$ cat config.mk
export PLATFORM = asap7
export DESIGN_NAME = temp_abnormality_monitor
export DESIGN_NICKNAME = d
export VERILOG_FILES = /design/src/rtl/temp_mon_pkg.sv /design/src/rtl/temp_abnormality_monitor_debounce.sv /design/src/rtl/temp_abnormality_monitor.sv
export SDC_FILE = /design/constraint.sdc
export NUM_CORES = 1
export LEC_CHECK = 0
export ABC_AREA = 1
export BUFFER_PORTS_ARGS = -buffer_cell BUFx2_ASAP7_75t_R
export CAP_MARGIN = 20
export CORE_MARGIN = 1.5
export CORE_UTILIZATION = 40
export CORNER = BC
export DETAILED_ROUTE_END_ITERATION = 10
export PLACE_DENSITY = 0.72
export SLEW_MARGIN = 10
export SYNTH_ARGS = -nofsm -noshare
export SYNTH_HDL_FRONTEND = slang
export SYNTH_SLANG_ARGS = --single-unit
$ cat constraint.sdc
# times in ps, capacitances in fF
create_clock -name clk -period 400 [get_ports clk]
set_input_delay 80 -clock clk [delete_from_list [all_inputs] [get_ports clk]]
set_output_delay 80 -clock clk [all_outputs]
set_load 0.5 [all_outputs]
$ cat src/rtl/temp_mon_pkg.sv
// temp_mon_pkg: width derivations and default thresholds shared by the
// temperature monitor blocks.
package temp_mon_pkg;
    localparam int DEFAULT_LOW_THR = 35;
    localparam int DEFAULT_HIGH_THR = 39;
    function automatic int tempWidth(input int baseW, input int coefW, input int sensorW);
        return ((baseW > coefW + sensorW) ? baseW : coefW + sensorW) + 1;
    endfunction
    function automatic int chWidth(input int numCh);
        return (numCh > 1) ? $clog2(numCh) : 1;
    endfunction
endpackage

$ cat src/rtl/temp_abnormality_monitor_debounce.sv
// temp_ch_debounce: per-channel disagreement counter and alarm bit.
// With TEMP_MON_ALARM_LATCH_EN defined a raised alarm is sticky until clear.
module temp_ch_debounce #(
    parameter int DEBOUNCE = 3
) (
    input  logic clk,
    input  logic rst_n,
    input  logic clear,
    input  logic update,
    input  logic abnormal,
    output logic alarm,
    output logic alarmNext
);
    logic [3:0] cnt, cntBase, cntInc, cntNext;
    logic alarmBase, differ, toggle;
    // clear is folded in first so a coincident sample sees a fresh channel
    always_comb begin
        alarmBase = clear ? 1'b0 : alarm;
        cntBase = clear ? 4'd0 : cnt;
        cntInc = cntBase + 4'd1;
`ifdef TEMP_MON_ALARM_LATCH_EN
        differ = abnormal && !alarmBase;
`else
        differ = abnormal != alarmBase;
`endif
        toggle = update && differ && cntInc == 4'(DEBOUNCE);
        alarmNext = toggle ? !alarmBase : alarmBase;
        cntNext = !update ? cntBase : (differ && !toggle) ? cntInc : 4'd0;
    end
    always_ff @(posedge clk or negedge rst_n) begin
        if (!rst_n) begin
            alarm <= 1'b0;
            cnt <= 4'd0;
        end else begin
            alarm <= alarmNext;
            cnt <= cntNext;
        end
    end
endmodule

$ cat src/rtl/temp_abnormality_monitor.sv
// temp_abnormality_monitor: two-stage temperature compute and per-channel
// debounced range alarm. Optional sticky alarms via TEMP_MON_ALARM_LATCH_EN.
module temp_abnormality_monitor import temp_mon_pkg::*; #(
    parameter int NUM_CH = 4,
    parameter int BASE_W = 8,
    parameter int COEF_W = 4,
    parameter int SENSOR_W = 4,
    parameter int DEBOUNCE = 3,
    localparam int TEMP_W = tempWidth(BASE_W, COEF_W, SENSOR_W),
    localparam int CH_W = chWidth(NUM_CH)
) (
    input  logic                clk,
    input  logic                rst_n,
    input  logic [BASE_W-1:0]   factoryBaseTemp,
    input  logic [COEF_W-1:0]   factoryTempCoef,
    input  logic [TEMP_W-1:0]   lowThr,
    input  logic [TEMP_W-1:0]   highThr,
    input  logic                sampleValid,
    input  logic [CH_W-1:0]     sampleCh,
    input  logic [SENSOR_W-1:0] tempSensorValue,
    input  logic                clearAlarm,
    output logic                tempValid,
    output logic [TEMP_W-1:0]   tempOut,
    output logic [CH_W-1:0]     tempCh,
    output logic [NUM_CH-1:0]   temperatureAbnormality,
    output logic                anyAbnormal,
    output logic                chIdxErr
);
    logic [TEMP_W-1:0] tempCalc;
    logic [NUM_CH-1:0] alarmNext;
    logic chOk, abnormal;
    always_comb begin
        tempCalc = TEMP_W'(factoryBaseTemp) + TEMP_W'(factoryTempCoef) * TEMP_W'(tempSensorValue);
        chOk = int'(sampleCh) < NUM_CH;
        abnormal = tempOut < lowThr || tempOut > highThr;
    end
    always_ff @(posedge clk or negedge rst_n) begin
        if (!rst_n) begin
            tempValid <= 1'b0;
            tempOut <= '0;
            tempCh <= '0;
            chIdxErr <= 1'b0;
            anyAbnormal <= 1'b0;
        end else begin
            tempValid <= sampleValid && chOk;
            chIdxErr <= sampleValid && !chOk;
            anyAbnormal <= |alarmNext;
            if (sampleValid && chOk) begin
                tempOut <= tempCalc;
                tempCh <= sampleCh;
            end
        end
    end
    for (genvar c = 0; c < NUM_CH; c++) begin : g_ch
        temp_ch_debounce #(.DEBOUNCE(DEBOUNCE)) u_deb (
            .clk(clk),
            .rst_n(rst_n),
            .clear(clearAlarm),
            .update(tempValid && tempCh == CH_W'(c)),
            .abnormal(abnormal),
            .alarm(temperatureAbnormality[c]),
            .alarmNext(alarmNext[c])
        );
    end
endmodule

$ cat asap7_excerpts/config.mk
# Some lines of asap7/config.mk
# A value set with ?= is a default, which the design's own settings replace.
export DONT_USE_CELLS          = *x1p*_ASAP7* *xp*_ASAP7*
export DONT_USE_CELLS          += SDF* ICG*
export IO_PLACER_H             ?= M4
export IO_PLACER_V             ?= M5
export PLACE_DENSITY ?= 0.60
export MIN_ROUTING_LAYER       ?= M2
export MIN_CLK_ROUTING_LAYER   ?= M4
export MAX_ROUTING_LAYER       ?= M7
$ cat asap7_excerpts/tech.lef
# Some lines of asap7/lef/asap7_tech_1x_201209.lef
LAYER M2
  TYPE ROUTING ;
  DIRECTION HORIZONTAL ;
  WIDTH 0.018 ;
  PITCH 0.045 0.036 ;
END M2
LAYER M3
  TYPE ROUTING ;
  DIRECTION VERTICAL ;
  PITCH 0.036 ;
  WIDTH 0.018 ;
END M3
LAYER M4
  TYPE ROUTING ;
  DIRECTION HORIZONTAL ;
  PITCH 0.048 ;
  WIDTH 0.024 ;
END M4
LAYER M5
  TYPE ROUTING ;
  DIRECTION VERTICAL ;
  PITCH 0.048 ;
  WIDTH 0.024 ;
END M5
LAYER M6
  TYPE ROUTING ;
  DIRECTION HORIZONTAL ;
  PITCH 0.064 ;
  WIDTH 0.032 ;
END M6
LAYER M7
  TYPE ROUTING ;
  DIRECTION VERTICAL ;
  PITCH 0.064 ;
  WIDTH 0.032 ;
  TYPE ROUTING ;
  DIRECTION VERTICAL ;
END M7
# Some lines of asap7/lef/asap7sc7p5t_28_R_1x_220121a.lef
SITE asap7sc7p5t
  CLASS CORE ;
  SIZE 0.054 BY 0.270 ;
END asap7sc7p5t
$ cat asap7_excerpts/setRC.tcl
# Some lines of asap7/setRC.tcl
# kohm/um and fF/um, for estimates until the routed wires are extracted.
set_layer_rc -layer M2 -resistance 4.62311E-02 -capacitance 1.84542E-01
set_layer_rc -layer M3 -resistance 3.63251E-02 -capacitance 1.53955E-01
set_layer_rc -layer M4 -resistance 2.03083E-02 -capacitance 1.89434E-01
set_layer_rc -layer M5 -resistance 1.93005E-02 -capacitance 1.71593E-01
set_layer_rc -layer M6 -resistance 1.18619E-02 -capacitance 1.76146E-01
set_layer_rc -layer M7 -resistance 1.25311E-02 -capacitance 1.47030E-01
set_wire_rc -signal -resistance 3.23151E-02 -capacitance 1.73323E-01
set_wire_rc -clock -resistance 5.13971E-02 -capacitance 1.44549E-01
$ cat asap7_excerpts/cells.lib
/* Parts of the Liberty data used for synthesis and timing (excerpt, values as in the source).
   Cells: for some kinds of gate, the type with the most instances after synthesis of run 1. It also
   covers part of the worst setup path after layout of run 1. Delay tables are given for some arcs
   of that path. Units and nominal conditions, the same in each file, are given once. Everything
   else is left out. */
/* asap7/lib/NLDM/asap7sc7p5t_INVBUF_RVT_FF_nldm_220122.lib.gz */
library (asap7sc7p5t_INVBUF_RVT_FF_nldm_211120) {
  delay_model : table_lookup;
  capacitive_load_unit (1,ff);
  leakage_power_unit : "1pW";
  time_unit : "1ps";
  voltage_unit : "1V";
  input_threshold_pct_fall : 50;
  input_threshold_pct_rise : 50;
  nom_temperature : 0;
  nom_voltage : 0.77;
  output_threshold_pct_fall : 50;
  output_threshold_pct_rise : 50;
  slew_lower_threshold_pct_fall : 10;
  slew_lower_threshold_pct_rise : 10;
  slew_upper_threshold_pct_fall : 90;
  slew_upper_threshold_pct_rise : 90;
  operating_conditions (PVT_0P77V_0C) {
    process : 1;
    temperature : 0;
    voltage : 0.77;
  }
  cell (INVx1_ASAP7_75t_R) {
    area : 0.04374;
    leakage_power () {
      value : 32.6162;
    }
    pin (Y) {
      direction : output;
      function : "!A";
      max_capacitance : 46.08;
    }
    pin (A) {
      direction : input;
      capacitance : 0.683716;
    }
  }
}
/* asap7/lib/NLDM/asap7sc7p5t_OA_RVT_FF_nldm_211120.lib.gz */
library (asap7sc7p5t_OA_RVT_FF_nldm_211120) {
  lu_table_template (delay_template_7x7_x1) {
    variable_1 : input_net_transition;
    variable_2 : total_output_net_capacitance;
  }
  cell (OA21x2_ASAP7_75t_R) {
    area : 0.10206;
    pin (Y) {
      direction : output;
      function : "(A1 * B) + (A2 * B)";
      max_capacitance : 92.16;
      timing () {
        related_pin : "A1";
        timing_sense : positive_unate;
        timing_type : combinational;
        cell_rise (delay_template_7x7_x1) {
          index_1 ("5, 10, 20, 40, 80, 160, 320");
          index_2 ("1.44, 2.88, 5.76, 11.52, 23.04, 46.08, 92.16");
          values ( \
            "15.7801, 18.3333, 22.7067, 30.6648, 46.0091, 76.4574, 137.218", \
            "17.2546, 19.8084, 24.1784, 32.1385, 47.4927, 77.9388, 138.706", \
            "20.0816, 22.6091, 26.9702, 34.9336, 50.287, 80.7305, 141.501", \
            "24.225, 26.8158, 31.2289, 39.2793, 54.6635, 85.1009, 145.87", \
            "29.7245, 32.3504, 36.7253, 44.8101, 60.2376, 90.7811, 151.581", \
            "36.7667, 39.6099, 44.1351, 52.1451, 67.4722, 97.9856, 158.933", \
            "45.6464, 48.9037, 53.8097, 61.9531, 77.3175, 107.738, 168.625" \
          );
        }
      }
    }
    pin (A1) {
      direction : input;
      capacitance : 0.618357;
    }
    pin (A2) {
      direction : input;
      capacitance : 0.64849;
    }
    pin (B) {
      direction : input;
      capacitance : 0.636321;
    }
  }
}
/* asap7/lib/NLDM/asap7sc7p5t_SIMPLE_RVT_FF_nldm_211120.lib.gz */
library (asap7sc7p5t_SIMPLE_RVT_FF_nldm_250407) {
  lu_table_template (delay_template_7x7) {
    variable_1 : input_net_transition;
    variable_2 : total_output_net_capacitance;
  }
  cell (FAx1_ASAP7_75t_R) {
    area : 0.20412;
    pin (CON) {
      direction : output;
      function : "(!A * !B) + (!A * !CI) + (!B * !CI)";
      max_capacitance : 46.08;
    }
    pin (SN) {
      direction : output;
      function : "(A * B * !CI) + (A * !B * CI) + (!A * B * CI) + (!A * !B * !CI)";
      max_capacitance : 46.08;
      timing () {
        related_pin : "B";
        timing_sense : non_unate;
        timing_type : combinational;
        cell_fall (delay_template_7x7) {
          index_1 ("5, 10, 20, 40, 80, 160, 320");
          index_2 ("0.72, 1.44, 2.88, 5.76, 11.52, 23.04, 46.08");
          values ( \
            "26.0642, 35.2077, 53.072, 88.2657, 158.28, 298.339, 577.99", \
            "27.3898, 36.5802, 54.5155, 89.7752, 159.843, 299.853, 579.414", \
            "30.2927, 39.5261, 57.5141, 92.8292, 163.034, 303.031, 582.783", \
            "35.8554, 45.5019, 63.7409, 99.1487, 169.394, 309.532, 589.118", \
            "43.9678, 55.1111, 75.2914, 111.829, 182.271, 322.397, 602.209", \
            "55.5913, 68.6726, 92.3052, 133.974, 207.855, 348.594, 628.31", \
            "72.643, 88.2233, 116.248, 165.319, 250.596, 399.648, 681" \
          );
        }
      }
    }
    pin (A) {
      direction : input;
      capacitance : 2.04328;
    }
    pin (B) {
      direction : input;
      capacitance : 2.24198;
    }
    pin (CI) {
      direction : input;
      capacitance : 1.65129;
    }
  }
  cell (NAND2x1_ASAP7_75t_R) {
    area : 0.08748;
    cell_leakage_power : 73.0228;
    leakage_power () {
      value : 73.0228;
    }
    pin (Y) {
      direction : output;
      function : "(!A) + (!B)";
      max_capacitance : 46.08;
    }
    pin (A) {
      direction : input;
      capacitance : 1.07898;
    }
    pin (B) {
      direction : input;
      capacitance : 1.08055;
    }
  }
  cell (NOR2x1_ASAP7_75t_R) {
    area : 0.08748;
    cell_leakage_power : 45.8729;
    leakage_power () {
      value : 45.8729;
    }
    pin (Y) {
      direction : output;
      function : "(!A * !B)";
      max_capacitance : 46.08;
    }
    pin (A) {
      direction : input;
      capacitance : 1.08944;
    }
    pin (B) {
      direction : input;
      capacitance : 1.10419;
    }
  }
  cell (XOR2x2_ASAP7_75t_R) {
    area : 0.16038;
    pin (Y) {
      direction : output;
      function : "(A * !B) + (!A * B)";
      max_capacitance : 92.16;
      timing () {
        related_pin : "B";
        timing_sense : non_unate;
        timing_type : combinational;
        cell_rise (delay_template_7x7) {
          index_1 ("5, 10, 20, 40, 80, 160, 320");
          index_2 ("1.44, 2.88, 5.76, 11.52, 23.04, 46.08, 92.16");
          values ( \
            "23.7563, 26.3745, 30.8549, 38.8895, 54.2573, 84.6917, 145.422", \
            "25.3921, 28.0178, 32.4869, 40.5247, 55.8974, 86.3347, 147.082", \
            "28.3523, 30.9757, 35.4471, 43.4804, 58.8523, 89.293, 150.045", \
            "32.7811, 35.3928, 39.8584, 47.8967, 63.2699, 93.7107, 154.458", \
            "39.2371, 41.8523, 46.3264, 54.3679, 69.7531, 100.177, 160.907", \
            "48.7828, 51.403, 55.8866, 63.9474, 79.327, 109.777, 170.522", \
            "63.5591, 66.2051, 70.6985, 78.7952, 94.2042, 124.651, 185.44" \
          );
        }
      }
    }
    pin (A) {
      direction : input;
      capacitance : 0.995826;
    }
    pin (B) {
      direction : input;
      capacitance : 1.08174;
    }
  }
}
# Word level (Yosys, flattened, before mapping)
# Cells that the tools add are included.
[totals] elab_cells=78 register_bits=33 inputBits=40
[classes] n_eq_ne=11 reduce_logical=27 addsub=5 n_lt_le_gt_ge=2 n_mul=1 mux=20
[ops] cell="$mux 4" n=12
[ops] cell="$add 4x1->4 const B" n=4
[ops] cell="$eq 4x2->1 const B" n=4
[ops] cell="$logic_and 1x1->1" n=16
[ops] cell="$add 8x8->9" n=1
[ops] cell="$gt 9x9->1" n=1
[ops] cell="$lt 9x9->1" n=1
[ops] cell="$logic_not 1->1" n=8
[ops] cell="$mul 4x4->8" n=1
[ops] cell="$mux 1" n=8
[ops] cell="$eq 2x2->1 const B" n=2
[ops] cell="$ne 1x1->1" n=4
[ops] cell="$reduce_or 4->1" n=1
[ops] cell="$eq 2x1->1 const B" n=1
[ops] cell="$logic_not 2->1" n=1
[ops] cell="$logic_or 1x1->1" n=1

# Longest topological paths before layout
# Gate-level depths: netlist of run 1.
[depth] depth_word=9 mapped_depth=13 ltp_nobuf=13

# Cells and area by module
# From an unflattened synthesis of run 1, not the netlist that was laid out.
[unflattened] hier_cells=378 area_unflattened_um2=47.166
[modules_own_cells] module="temp_ch_debounce" n_inst=4 cells_per_inst=45 area_each_um2=5.963
[modules_own_cells] module="temp_abnormality_monitor" n_inst=1 cells_per_inst=198 area_each_um2=23.313

# Worst setup path after synthesis of run 1
# OpenSTA, ideal clock, no wires.
[synth_path] path_kind="input port to flip-flop" from="input factoryTempCoef[1]" to="register tempOut[8]" cell_stages=13 path_buffers=0 required_ps=385.3 slack_ps=21.5 arrival_ps=363.8 path_cell_list="NAND2x1 -> XOR2x2 -> XOR2x2 -> FAx1 -> INVx1 -> FAx1 -> INVx1 -> FAx1 -> OA211x2 -> AOI21x1 -> AO21x1 -> AO21x1 -> OA21x2"
[synth_between] elab_chain_cells=2
[synth_lines] element="start: declaration" line_no="temp_abnormality_monitor.sv:15" text="input logic [COEF_W-1:0] factoryTempCoef,"
[synth_lines] element="$mul 4x4->8" line_no="temp_abnormality_monitor.sv:33" text="tempCalc = TEMP_W'(factoryBaseTemp) + TEMP_W'(factoryTempCoef) * TEMP_W'(tempSensorValue);"
[synth_lines] element="$add 8x8->9" line_no="temp_abnormality_monitor.sv:33"
[synth_lines] element="end signal: assignment" line_no="temp_abnormality_monitor.sv:49" text="tempOut <= tempCalc;"
[synth_lines] element="end: declaration" line_no="temp_abnormality_monitor.sv:23" text="output logic [TEMP_W-1:0] tempOut,"
# No other way between the ends.
# A chain may end at the register's enable or synchronous reset.

# Final worst setup path of run 1
[layout_path] from="input tempSensorValue[3]" to="register tempOut[8]"
[layout_between] elab_chain_cells=2
[layout_lines] element="start: declaration" line_no="temp_abnormality_monitor.sv:20" text="input logic [SENSOR_W-1:0] tempSensorValue,"
[layout_lines] element="$mul 4x4->8" line_no="temp_abnormality_monitor.sv:33"
[layout_lines] element="$add 8x8->9" line_no="temp_abnormality_monitor.sv:33"
# No other way between the ends.

# Use of the excerpt's cells after synthesis of run 1
[synth_cells_by_type] cell_type="INVx1" n=57 total_area_um2=2.493
[synth_cells_by_type] cell_type="NAND2x1" n=53 total_area_um2=4.636
[synth_cells_by_type] cell_type="NOR2x1" n=52 total_area_um2=4.549
[synth_cells_by_type] cell_type="XOR2x2" n=17 total_area_um2=2.726
[synth_cells_by_type] cell_type="FAx1" n=8 total_area_um2=1.633
[synth_cells_by_type] cell_type="OA21x2" n=4 total_area_um2=0.408
[synth_cells_by_type] cell_type="other types (26)" n=202 total_area_um2=31.362
[synth_cells_by_type] cell_type="all cells" n=393 total_area_um2=47.808

# Cell delays on the worst setup path of the routed design of run 1
# Loads are pin plus wire capacitance. Wire resistance can move a delay away from a plain table lookup.
[layout_path_start] path_kind="input port to flip-flop" input_arrival_ps=80.0
[layout_arcs] cell_type="BUFx2" pins="A -> Y" edges="fall -> fall" input_wire_delay_ps=0.0 input_slew_ps=0.1 fanout=5 load_fF=4.53 cell_delay_ps=16.0 out_arrival_ps=96.1
[layout_arcs] cell_type="NAND2x1" pins="B -> Y" edges="fall -> rise" input_wire_delay_ps=0.4 input_slew_ps=15.2 fanout=2 load_fF=2.33 cell_delay_ps=13.9 out_arrival_ps=110.4
[layout_arcs] cell_type="XOR2x2" pins="B -> Y" edges="rise -> rise" input_wire_delay_ps=0.2 input_slew_ps=19.7 fanout=1 load_fF=0.96 cell_delay_ps=27.4 out_arrival_ps=137.9
[layout_arcs] cell_type="XOR2x2" pins="A -> Y" edges="rise -> rise" input_wire_delay_ps=0.1 input_slew_ps=7.6 fanout=1 load_fF=2.35 cell_delay_ps=25.8 out_arrival_ps=163.8
[layout_arcs] cell_type="FAx1" pins="B -> SN" edges="rise -> fall" input_wire_delay_ps=0.2 input_slew_ps=11.8 fanout=1 load_fF=0.72 cell_delay_ps=27.9 out_arrival_ps=191.8
[layout_arcs] cell_type="INVx1" pins="A -> Y" edges="fall -> rise" input_wire_delay_ps=0.1 input_slew_ps=20.7 fanout=1 load_fF=1.68 cell_delay_ps=12.4 out_arrival_ps=204.3
[layout_arcs] cell_type="FAx1" pins="CI -> SN" edges="rise -> fall" input_wire_delay_ps=0.1 input_slew_ps=15.4 fanout=3 load_fF=2.53 cell_delay_ps=51.8 out_arrival_ps=256.2
[layout_arcs] cell_type="INVx1" pins="A -> Y" edges="fall -> rise" input_wire_delay_ps=0.1 input_slew_ps=53.6 fanout=1 load_fF=2.27 cell_delay_ps=21.1 out_arrival_ps=277.4
[layout_arcs] cell_type="FAx1" pins="B -> CON" edges="rise -> fall" input_wire_delay_ps=0.1 input_slew_ps=26.3 fanout=3 load_fF=2.56 cell_delay_ps=25.9 out_arrival_ps=303.4
[layout_arcs] cell_type="OA211x2" pins="A2 -> Y" edges="fall -> fall" input_wire_delay_ps=0.1 input_slew_ps=35.0 fanout=1 load_fF=1.33 cell_delay_ps=30.6 out_arrival_ps=334.1
[layout_arcs] cell_type="AOI21x1" pins="B -> Y" edges="fall -> rise" input_wire_delay_ps=0.1 input_slew_ps=10.8 fanout=3 load_fF=2.74 cell_delay_ps=14.5 out_arrival_ps=348.7
[layout_arcs] cell_type="AO21x1" pins="A1 -> Y" edges="rise -> rise" input_wire_delay_ps=0.3 input_slew_ps=30.7 fanout=1 load_fF=0.66 cell_delay_ps=15.5 out_arrival_ps=364.5
[layout_arcs] cell_type="AO21x1" pins="A1 -> Y" edges="rise -> rise" input_wire_delay_ps=0.0 input_slew_ps=7.8 fanout=1 load_fF=0.63 cell_delay_ps=12.5 out_arrival_ps=377.0
[layout_arcs] cell_type="OA21x2" pins="A1 -> Y" edges="rise -> rise" input_wire_delay_ps=0.0 input_slew_ps=7.1 fanout=1 load_fF=0.69 cell_delay_ps=15.1 out_arrival_ps=392.1
[layout_capture] arrival_ps=392.2 required_ps=427.4 slack_ps=35.3

==> results of run 1 <==
[worst register-to-register path, stage by stage, from the launching register on]
cell and delay [ps]:
DFFASRHQNx1 68, XOR2x1 27, NAND2x2 12, NOR2x2 13, INVx2 8, OAI21x1 10, NAND2x1 8, AOI21x1 29
NOR2x2 21, OAI21x1 18, NOR2x2 13, NAND2x2 9
[final cells by class]
class | count | area [um^2]
clock inverter | 1 | 0.08748
multi-input combinational | 285 | 31.39
timing repair buffer | 57 | 4.170
sequential | 33 | 12.51
inverter | 59 | 2.610
tap | 80 | 2.333
clock buffer | 7 | 0.6561
fill | 633 | 62.56
tie | 34 | 1.487
[metrics by stage]
step	instance area (um^2)	TNS [ps]
after floorplan	49.21	0
after CTS	55.24	0
after global placement	54.50	-1.441
final	55.24	0
after global routing	55.24	0
after detailed placement	54.50	-7.211
[logic make-up after synthesis]
family / Yosys count / share of synthesized area
other: 2 / 0.001830
xor gates and xnor gates: 31 / 0.1049
DFF: 33 / 0.2617
and+or+nand+nor: 160 / 0.3175
buffers and inverters: 73 / 0.07990
AOI/OAI and AO/OA: 84 / 0.1946
adders and majority gates: 10 / 0.03965
[worst paths after layout]
| path | startpoint | endpoint | slack [ps] |
|---|---|---|---|
| worst max-delay path | tempSensorValue[3] | tempOut[8]$_DFFE_PN0P_ | 35 |
| worst min-delay path | sampleCh[1] | tempCh[1]$_DFFE_PN0P_ | 49 |
| worst max register to register | tempOut[5]$_DFFE_PN0P_ | anyAbnormal$_DFF_PN0_ | 150 |
| worst min register to register | tempCh[0]$_DFFE_PN0P_ | tempCh[0]$_DFFE_PN0P_ | 57 |
| max in group asynchronous | rst_n | tempOut[7]$_DFFE_PN0P_ | 322 |
| min in group asynchronous | rst_n | g_ch[3].u_deb.cnt[2]$_DFF_PN0_ | 53 |
[cells in the final DEF, fill, tap and decap left out]
master / instances
AND2x2: 23
AND3x1: 7
AO21x1: 19
AO22x1: 2
AOI21x1: 18
AOI22x1: 1
BUFx2: 58
BUFx3: 1
BUFx4: 5
DFFASRHQNx1: 33
FAx1: 8
INVx1: 57
INVx2: 2
INVx4: 1
MAJx2: 2
NAND2x1: 53
NAND2x2: 2
NAND3x1: 3
NOR2x1: 52
NOR2x2: 4
NOR3x1: 6
OA211x2: 1
OA21x2: 4
OAI21x1: 37
OAI22x1: 2
OR2x2: 2
OR4x1: 4
OR5x1: 4
TIEHIx1: 33
TIELOx1: 1
XNOR2x2: 11
XOR2x1: 3
XOR2x2: 17
[power breakdown]
part           switching (mW)  leakage, nW  internal [mW]
registers              0.0301         3.53          0.105
clock network          0.0427        0.533         0.0378
logic                   0.155         26.4          0.129
total                   0.227         30.4          0.272
[registers in the layout (all words and copies together) (netlist names)]
signal and cells:
tempOut 9, tempCh 2, g_ch.u_deb.cnt 16, g_ch.u_deb.alarm 4
anyAbnormal 1, tempValid 1
[per-layer routing]
metal  track usage  vias up
M1               -     1340
M2          0.1103     1741
M3          0.1087      131
M4         0.02520       33
M5         0.01899        0
M6               0        0
M7               0        -
==> flow_summary_export.csv, run 1 <==
group,metric,value,unit
detailed_routing,firstDrtPassIters,2,
synth,synth_top_flop_cell,"DFFASRHQNx1",
final_layout,syn2layout_area_growth,15.55,%
detailed_routing,wl_m2,288,um
floorplan,coreArea,117.8,um^2
critical_path,path_max_fanout,5,
critical_path,worstPathRequired,427,ps
clocking,clock_latency,42,ps
synth,syn-cell-area,47.81,um^2
critical_path,worstRegToRegCells,11,
detailed_routing,m3_length,407,um
detailed_routing,vias_per_cell,5.836,
detailed_routing,wl_m4,88,um
global_routing,grtUsageTotal,0.05390,
flow_run,drv_cap,0,
floorplan,start_util,0.4058,
floorplan,dieArea,194.1,um^2
sta,tightest_slew,109.1,ps
sta,slew_violations,0,
critical_path,cp_slowest_cell,"FAx1",
critical_path,path_cells,"BUFx2 > NAND2x1 > XOR2x2 > XOR2x2 > FAx1 > INVx1 > FAx1 > INVx1 > FAx1 > OA211x2 > AOI21x1 > AO21x1 > AO21x1 > OA21x2",
sta,grt_setup_unrepaired,"false",
pwr,power.density,9043,nW/um^2
synth,syn-instance-count,393,
critical_path,path_class,"in2reg",
critical_path,crit_cells,14,
hold_path,hold_depth,2,
critical_path,path_common_cell,"FAx1",
critical_path,crit_path_end_kind,"flop",
global_routing,gr-total-overflow,0,
clocking,cts.clk_slew.worst_paths,17,ps
sta,period_minus_slack,364.7,ps
clocking,cts_max_level,2,
placed_design,port_buffers,56,
detailed_routing,drt_iter0_drc,36,
sta,setup_viol,0,
synth,yosysUniqueCellTypes,32,
final_layout,fin_cells,556,
status,status,"completed",
global_routing,grt_max_degree,34,
clocking,root_buffer,"BUFx4",
floorplan,fp.dieH,13.93,um
final_layout,final_core_utilization,0.4689,
clocking,postCtsSetupBuffers,0,
global_routing,grt_pass1_wl,1401,um
synth,yosysWarnings,1,
synth,ys_seq_area_frac,0.2617,
final_layout,finalNetCount,523,
placed_design,place_inst,548,
detailed_routing,drc,0,
sta,fin_hold_ws,48.97,ps
synth,synth_top_area_frac,0.2617,
clocking,cts.path.max_buffers,2,
detailed_routing,ant_nets,0,
clocking,cts_hold_buf,0,
global_routing,grt_pass1_vias,3198,
sta,fin_crit_sh,0.9118,
placed_design,gp_congestion,0.5356,
clocking,clock_sinks,33,
detailed_routing,highest_layer,"M5",
sta,slew_headroom,0.6590,
floorplan,die_w,13.93,um
synth,synthTopCellsByCount,"57 x INVx1, 53 x NAND2x1, 52 x NOR2x1",
synth,synth.most_common_cell,"INVx1",
clocking,cts_resized,0,
hold_path,hold_path.class,"in2reg",
detailed_routing,wl_per_cell,1.473,um
critical_path,crit_arrival,392,ps
sta,hold_viol,0,
critical_path,cp_top_family,"adder cells",
clocking,cts_tree,"built",
pwr,leakagePower,30.44,nW
final_layout,diodes,0,
final_layout,drive_above_1_share,0.2794,
sta,max_freq,2.742,GHz
detailed_routing,routed_wl,819,um
synth,synthArstFlopShare,1.000,
synth,synth_area_leaders,"DFFASRHQNx1 26%, NAND2x1 9.7%, NOR2x1 9.5%",
clocking,cts_made_buffers,5,
critical_path,cp_num_buf_inv,3,
placed_design,hpwl,729.9,um
pwr,total_power,0.4996,mW
critical_path,startpoint_type,"primary input",
detailed_routing,dr_total_vias,3245,
synth,syn_area_per_cell,0.1216,um^2
floorplan,io_pins,58,
synth,ys_seq_elements,33,
sta,fin_skew,2.934,ps
placed_design,pre_cts_slack,-7.211,ps
pwr,peakVddDrop,2.686,mV
sta,worst_slack,35.27,ps
floorplan,rows,40,
synth,yosysTopAreaCell,"DFFASRHQNx1",
critical_path,max_stage_delay,52,ps
Power figures use the tool's default switching activity.
==> run 2: changes to the inputs <==
- HOLD_SLACK_MARGIN: unset -> 8.0
- clock period: 400 -> 417 ps (I/O delays scaled with it)
==> run 2 against run 1 <==
Compared with the run above: setup slack better by 27 ps; via count rose by 1.5%; hold slack improved by 3.8 ps; combinational power is 3% lower; utilization up 0.35 points; highest routed layer unchanged.
==> flow_summary_export.csv, run 2 (synthesized netlist as in run 1, its figures left out) <==
group,metric,value,unit
final_layout,drive_above_1_share,0.2809,
final_layout,finalNetCount,524,
global_routing,grtUsagem2,0.1145,
detailed_routing,m3_length,429,um
status,status,"completed",
clocking,postCtsSetupBuffers,0,
flow_run,drv_cap,0,
critical_path,regToRegSetupSlack,166,ps
global_routing,grt_pass1_wl,1446,um
sta,slew_headroom,0.6576,
sta,fin_skew,2.649,ps
sta,fin_crit_sh,0.8510,
sta,grt_setup_unrepaired,"false",
final_layout,layout_commonest_cell,"INVx1",
global_routing,grt_busiest_layer,"M2",
floorplan,rows,40,
critical_path,r2r-start,"tempOut[5]$_DFFE_PN0P_",
clocking,cts.clk_slew.worst_paths,17,ps
pwr,power.density,9191,nW/um^2
detailed_routing,firstDrtPassIters,4,
final_layout,final_core_utilization,0.4724,
floorplan,dieArea,194.1,um^2
final_layout,largest-register,"g_ch.u_deb.cnt",
clocking,cts_tree,"built",
global_routing,gr-total-overflow,0,
sta,hold_viol,0,
sta,setup_viol,0,
detailed_routing,dr_total_vias,3294,
floorplan,start_util,0.4058,
critical_path,timing.rr.end,"anyAbnormal$_DFF_PN0_",
clocking,cts_resized,0,
clocking,clock_sinks,33,
critical_path,worstRegToRegCells,11,
critical_path,crit_path_end_kind,"flop",
pwr,p_seq_frac,0.254,
clocking,cts_max_level,2,
sta,period_minus_slack,354.8,ps
sta,slew_violations,0,
final_layout,largestRegisters,"g_ch.u_deb.cnt: 16 flops, tempOut: 9 flops, g_ch.u_deb.alarm: 4 flops",
clocking,cts_made_buffers,5,
final_layout,design_area,55.65,um^2
sta,worst_slack,62.15,ps
detailed_routing,wl_m4,74,um
final_layout,seq_area,12.51,um^2
pwr,comb_power_share,0.539,
critical_path,crit_end,"tempOut[8]$_DFFE_PN0P_",
clocking,cts_hold_buf,0,
critical_path,crit_arrival,382,ps
sta,finalSetupTns,0,ps
pwr,peakVddDrop,2.376,mV
hold_path,hold_path.class,"in2reg",
pwr,leakagePower,30.89,nW
detailed_routing,drt_iter0_drc,29,
final_layout,largest_reg_flops,16,
placed_design,pre_cts_slack,19.37,ps
global_routing,grtUsageTotal,0.05476,
clocking,clock_latency,42,ps
detailed_routing,wl_m2,316,um
critical_path,worstPathRequired,445,ps
detailed_routing,drc,0,
detailed_routing,vias_per_cell,5.914,
final_layout,syn2layout_area_growth,16.41,%
critical_path,startpoint_type,"primary input",
floorplan,die_w,13.93,um
pwr,p_clk_frac,0.207,
pwr,p_int,0.2892,mW
critical_path,path_max_fanout,4,
floorplan,fp.dieH,13.93,um
final_layout,nFillCells,658,
final_layout,layout.cells.most_common_list,"57 x INVx1, 56 x BUFx2, 53 x NAND2x1, 52 x NOR2x1, 37 x OAI21x1",
placed_design,place_area,54.59,um^2
detailed_routing,ant_nets,0,
detailed_routing,wl_per_cell,1.535,um
global_routing,grt_pass1_vias,3295,
floorplan,coreArea,117.8,um^2
placed_design,gp_congestion,0.5313,
critical_path,crit_start,"factoryTempCoef[1]",
clocking,cts.path.max_buffers,2,
final_layout,diodes,0,
sta,max_freq,2.818,GHz
critical_path,path_class,"in2reg",
global_routing,grtUsagem4,0.02073,
sta,fin_hold_ws,52.75,ps
pwr,switching_share,0.4346,
pwr,switching_power,0.2223,mW
global_routing,grt_max_degree,34,
floorplan,io_pins,58,
global_routing,grt_util_m3,0.1128,
clocking,root_buffer,"BUFx4",
sta,tightest_slew,109.6,ps
placed_design,port_buffers,56,
final_layout,multi_input_area,31.39,um^2
placed_design,hpwl,753.2,um
detailed_routing,routed_wl,855,um
-- run 2: through the flow --
step,instances,power [mW]
2_1_floorplan,425,0.3732
3_3_place_gp,549,0.4060
3_5_place_dp,549,0.4098
4_1_cts,557,0.5159
5_1_grt,557,0.5331
6_report,557,0.5115
-- run 2: final cells by class --
| class | instances | area share |
|---|---|---|
| tap | 80 | 0.04192 |
| inverter | 59 | 0.04690 |
| multi-input combinational | 285 | 0.5641 |
| clock buffer | 7 | 0.01755 |
| timing repair buffer | 58 | 0.07650 |
| sequential | 33 | 0.2248 |
| clock inverter | 1 | 0.001572 |
| tie | 34 | 0.02672 |
-- run 2: power by group through the flow --
stage                     clock network [mW]  registers, mW  logic (mW)
after CTS                              0.108          0.130       0.278
after detailed placement                   0          0.132       0.278
after global placement                     0          0.132       0.274
after global routing                   0.112          0.132       0.290
after floorplan                            0          0.115       0.258
final                                  0.106          0.130       0.276
-- run 2: critical path, stage by stage --
cell and delay [ps]:
BUFx2 15, NAND2x1 19, XOR2x2 29, XOR2x2 26
FAx1 27, INVx1 12, FAx1 47, INVx1 18
FAx1 20, OA211x2 28, AOI21x1 14, AO21x1 16
AO21x1 13, OA21x2 15
-- run 2: worst min-delay path by stage --
stage	slack (ps)	endpoint	startpoint	cells after the start
after floorplan	51	tempOut[6]$_DFFE_PN0P_	tempOut[6]$_DFFE_PN0P_	2
after global placement	55	g_ch[2].u_deb.cnt[0]$_DFF_PN0_	g_ch[2].u_deb.cnt[0]$_DFF_PN0_	2
after detailed placement	56	tempCh[1]$_DFFE_PN0P_	tempCh[1]$_DFFE_PN0P_	2
after CTS	53	tempCh[1]$_DFFE_PN0P_	sampleCh[1]	2
after global routing	52	tempCh[0]$_DFFE_PN0P_	sampleCh[0]	2
final	53	tempCh[0]$_DFFE_PN0P_	sampleCh[0]	2
-- run 2: routing by layer --
metal / vias up / part of all wire
M5: 0 / 0.041
M4: 38 / 0.087
M7: - / 0
M6: 0 / 0
M1: 1342 / -
M3: 124 / 0.50
M2: 1790 / 0.37
==> run 3: changes to the inputs <==
- CORE_UTILIZATION: 40 -> 45
- PLACE_DENSITY: 0.72 -> 0.78
==> run 3 against run 2 <==
Compared with the run above: final cell count down 1.4%; critical endpoint unchanged; global-route usage up 0.46 points; clock power down 11%; die area down 8.8%; non-clock buffer count down 2; setup slack worse by 21 ps.
==> flow_summary_export.csv, run 3 (synthesized netlist as in run 1, its figures left out) <==
group,metric,value,unit
detailed_routing,wl_m4,68,um
status,status,"completed",
clocking,cts.clk_slew.worst_paths,21,ps
sta,slew_violations,0,
floorplan,start_util,0.4664,
critical_path,cp_slowest_cell,"FAx1",
clocking,postCtsSetupBuffers,0,
detailed_routing,firstDrtPassIters,3,
detailed_routing,drt_iter0_drc,37,
detailed_routing,drc,0,
sta,fin_skew,2.769,ps
floorplan,io_pins,58,
sta,finalSetupTns,0,ps
sta,fin_crit_sh,0.9005,
detailed_routing,routed_wl,840,um
global_routing,grt_pass1_wl,1423,um
critical_path,crit_path_end_kind,"flop",
sta,tightest_slew,113.3,ps
pwr,comb_power_share,0.550,
clocking,cts.path.max_buffers,2,
pwr,power.density,9002,nW/um^2
global_routing,gr-total-overflow,0,
final_layout,finalNetCount,522,
critical_path,path_common_cell,"FAx1",
placed_design,pre_cts_slack,1.861,ps
detailed_routing,vias_per_cell,5.938,
clocking,cts_max_level,2,
clocking,clock_sinks,33,
sta,max_freq,2.663,GHz
final_layout,layout.cells.most_common_list,"61 x BUFx2, 57 x INVx1, 53 x NAND2x1, 52 x NOR2x1, 37 x OAI21x1",
final_layout,diodes,0,
pwr,leakagePower,30.56,nW
final_layout,largestRegisters,"g_ch.u_deb.cnt: 16 flops, tempOut: 9 flops, g_ch.u_deb.alarm: 4 flops",
final_layout,syn2layout_area_growth,15.43,%
floorplan,coreArea,102.5,um^2
global_routing,grt_pass1_vias,3247,
critical_path,startpoint_type,"primary input",
floorplan,rows,37,
final_layout,largest-register,"g_ch.u_deb.cnt",
global_routing,grt_max_degree,34,
flow_run,drv_cap,0,
floorplan,fp.dieH,13.31,um
pwr,switching_share,0.4406,
detailed_routing,m3_length,413,um
clocking,root_buffer,"BUFx2",
clocking,cts_tree,"built",
final_layout,largest_reg_flops,16,
placed_design,port_buffers,56,
sta,hold_viol,0,
sta,grt_setup_unrepaired,"false",
detailed_routing,wl_per_cell,1.530,um
pwr,switching_power,0.2189,mW
final_layout,drive_above_1_share,0.2779,
critical_path,path_max_fanout,4,
floorplan,die_w,13.31,um
floorplan,dieArea,177.1,um^2
pwr,p_int,0.2778,mW
clocking,cts_made_buffers,5,
sta,slew_headroom,0.6459,
detailed_routing,wl_m2,316,um
placed_design,place_area,54.24,um^2
critical_path,crit_arrival,399,ps
global_routing,grtUsageTotal,0.05935,
clocking,cts_hold_buf,0,
sta,worst_slack,41.50,ps
critical_path,cp_num_buf_inv,3,
pwr,p_clk_frac,0.189,
final_layout,design_area,55.19,um^2
placed_design,hpwl,730.7,um
detailed_routing,dr_total_vias,3260,
clocking,clock_latency,38,ps
pwr,peakVddDrop,2.489,mV
detailed_routing,highest_layer,"M5",
critical_path,max_stage_delay,51,ps
detailed_routing,ant_nets,0,
sta,setup_viol,0,
sta,period_minus_slack,375.5,ps
critical_path,cp_top_family,"adder cells",
hold_path,hold_path.class,"in2reg",
critical_path,path_class,"in2reg",
final_layout,layout_commonest_cell,"BUFx2",
pwr,p_seq_frac,0.261,
placed_design,gp_congestion,0.5480,
clocking,cts_resized,0,
critical_path,worstPathRequired,441,ps
final_layout,final_core_utilization,0.5384,
critical_path,path_cells,"BUFx2 > NAND2x1 > XOR2x2 > XOR2x2 > FAx1 > INVx1 > FAx1 > INVx1 > FAx1 > OA211x2 > AOI21x1 > AO21x1 > AO21x1 > OA21x2",
==> run 3: per-stage QoR <==
stage / hold WS [ps] / instances / total power [mW]
finish: 55.96 / 549 / 0.4968
floorplan: 50.75 / 425 / 0.3732
global route: 52.88 / 549 / 0.5173
CTS: 54.55 / 549 / 0.5011
global placement: 55.46 / 541 / 0.4032
detailed placement: 56.99 / 541 / 0.4073
==> run 3: worst paths after layout <==
path	depth (start not counted)	to	from	slack, ps
worst max-delay path	14	tempOut[8]$_DFFE_PN0P_	factoryTempCoef[1]	42
worst min register to register	3	g_ch[1].u_deb.cnt[3]$_DFF_PN0_	g_ch[1].u_deb.cnt[3]$_DFF_PN0_	57
min in group asynchronous	1	tempOut[7]$_DFFE_PN0P_	rst_n	61
max in group asynchronous	1	tempCh[0]$_DFFE_PN0P_	rst_n	331
worst min-delay path	2	tempCh[0]$_DFFE_PN0P_	sampleCh[0]	56
worst max register to register	11	anyAbnormal$_DFF_PN0_	tempOut[6]$_DFFE_PN0P_	163
==> run 3: area by class of cell <==
| cell class | instances | area (um^2) |
|---|---|---|
| Tap cell | 74 | 2.158 |
| Timing Repair Buffer | 56 | 4.082 |
| Fill cell | 551 | 47.31 |
| Sequential cell | 33 | 12.51 |
| Tie cell | 34 | 1.487 |
| Inverter | 59 | 2.610 |
| Multi-Input combinational cell | 285 | 31.39 |
| Clock buffer | 8 | 0.9477 |
==> run 3: power by group through the flow <==
stage / Clock [mW] / Combinational (mW) / Sequential, mW
after floorplan: 0 / 0.258 / 0.115
after global placement: 0 / 0.271 / 0.132
after detailed placement: 0 / 0.275 / 0.133
after CTS: 0.0961 / 0.275 / 0.130
after global routing: 0.0994 / 0.287 / 0.131
final: 0.0940 / 0.273 / 0.130
==> run 3: metal layers <==
layer / track usage / vias to the layer above
M3: 0.1209 / 128
M5: 0.02211 / 0
M2: 0.1229 / 1758
M1: - / 1338
M4: 0.02374 / 36
M6: 0 / 0
M7: 0 / -
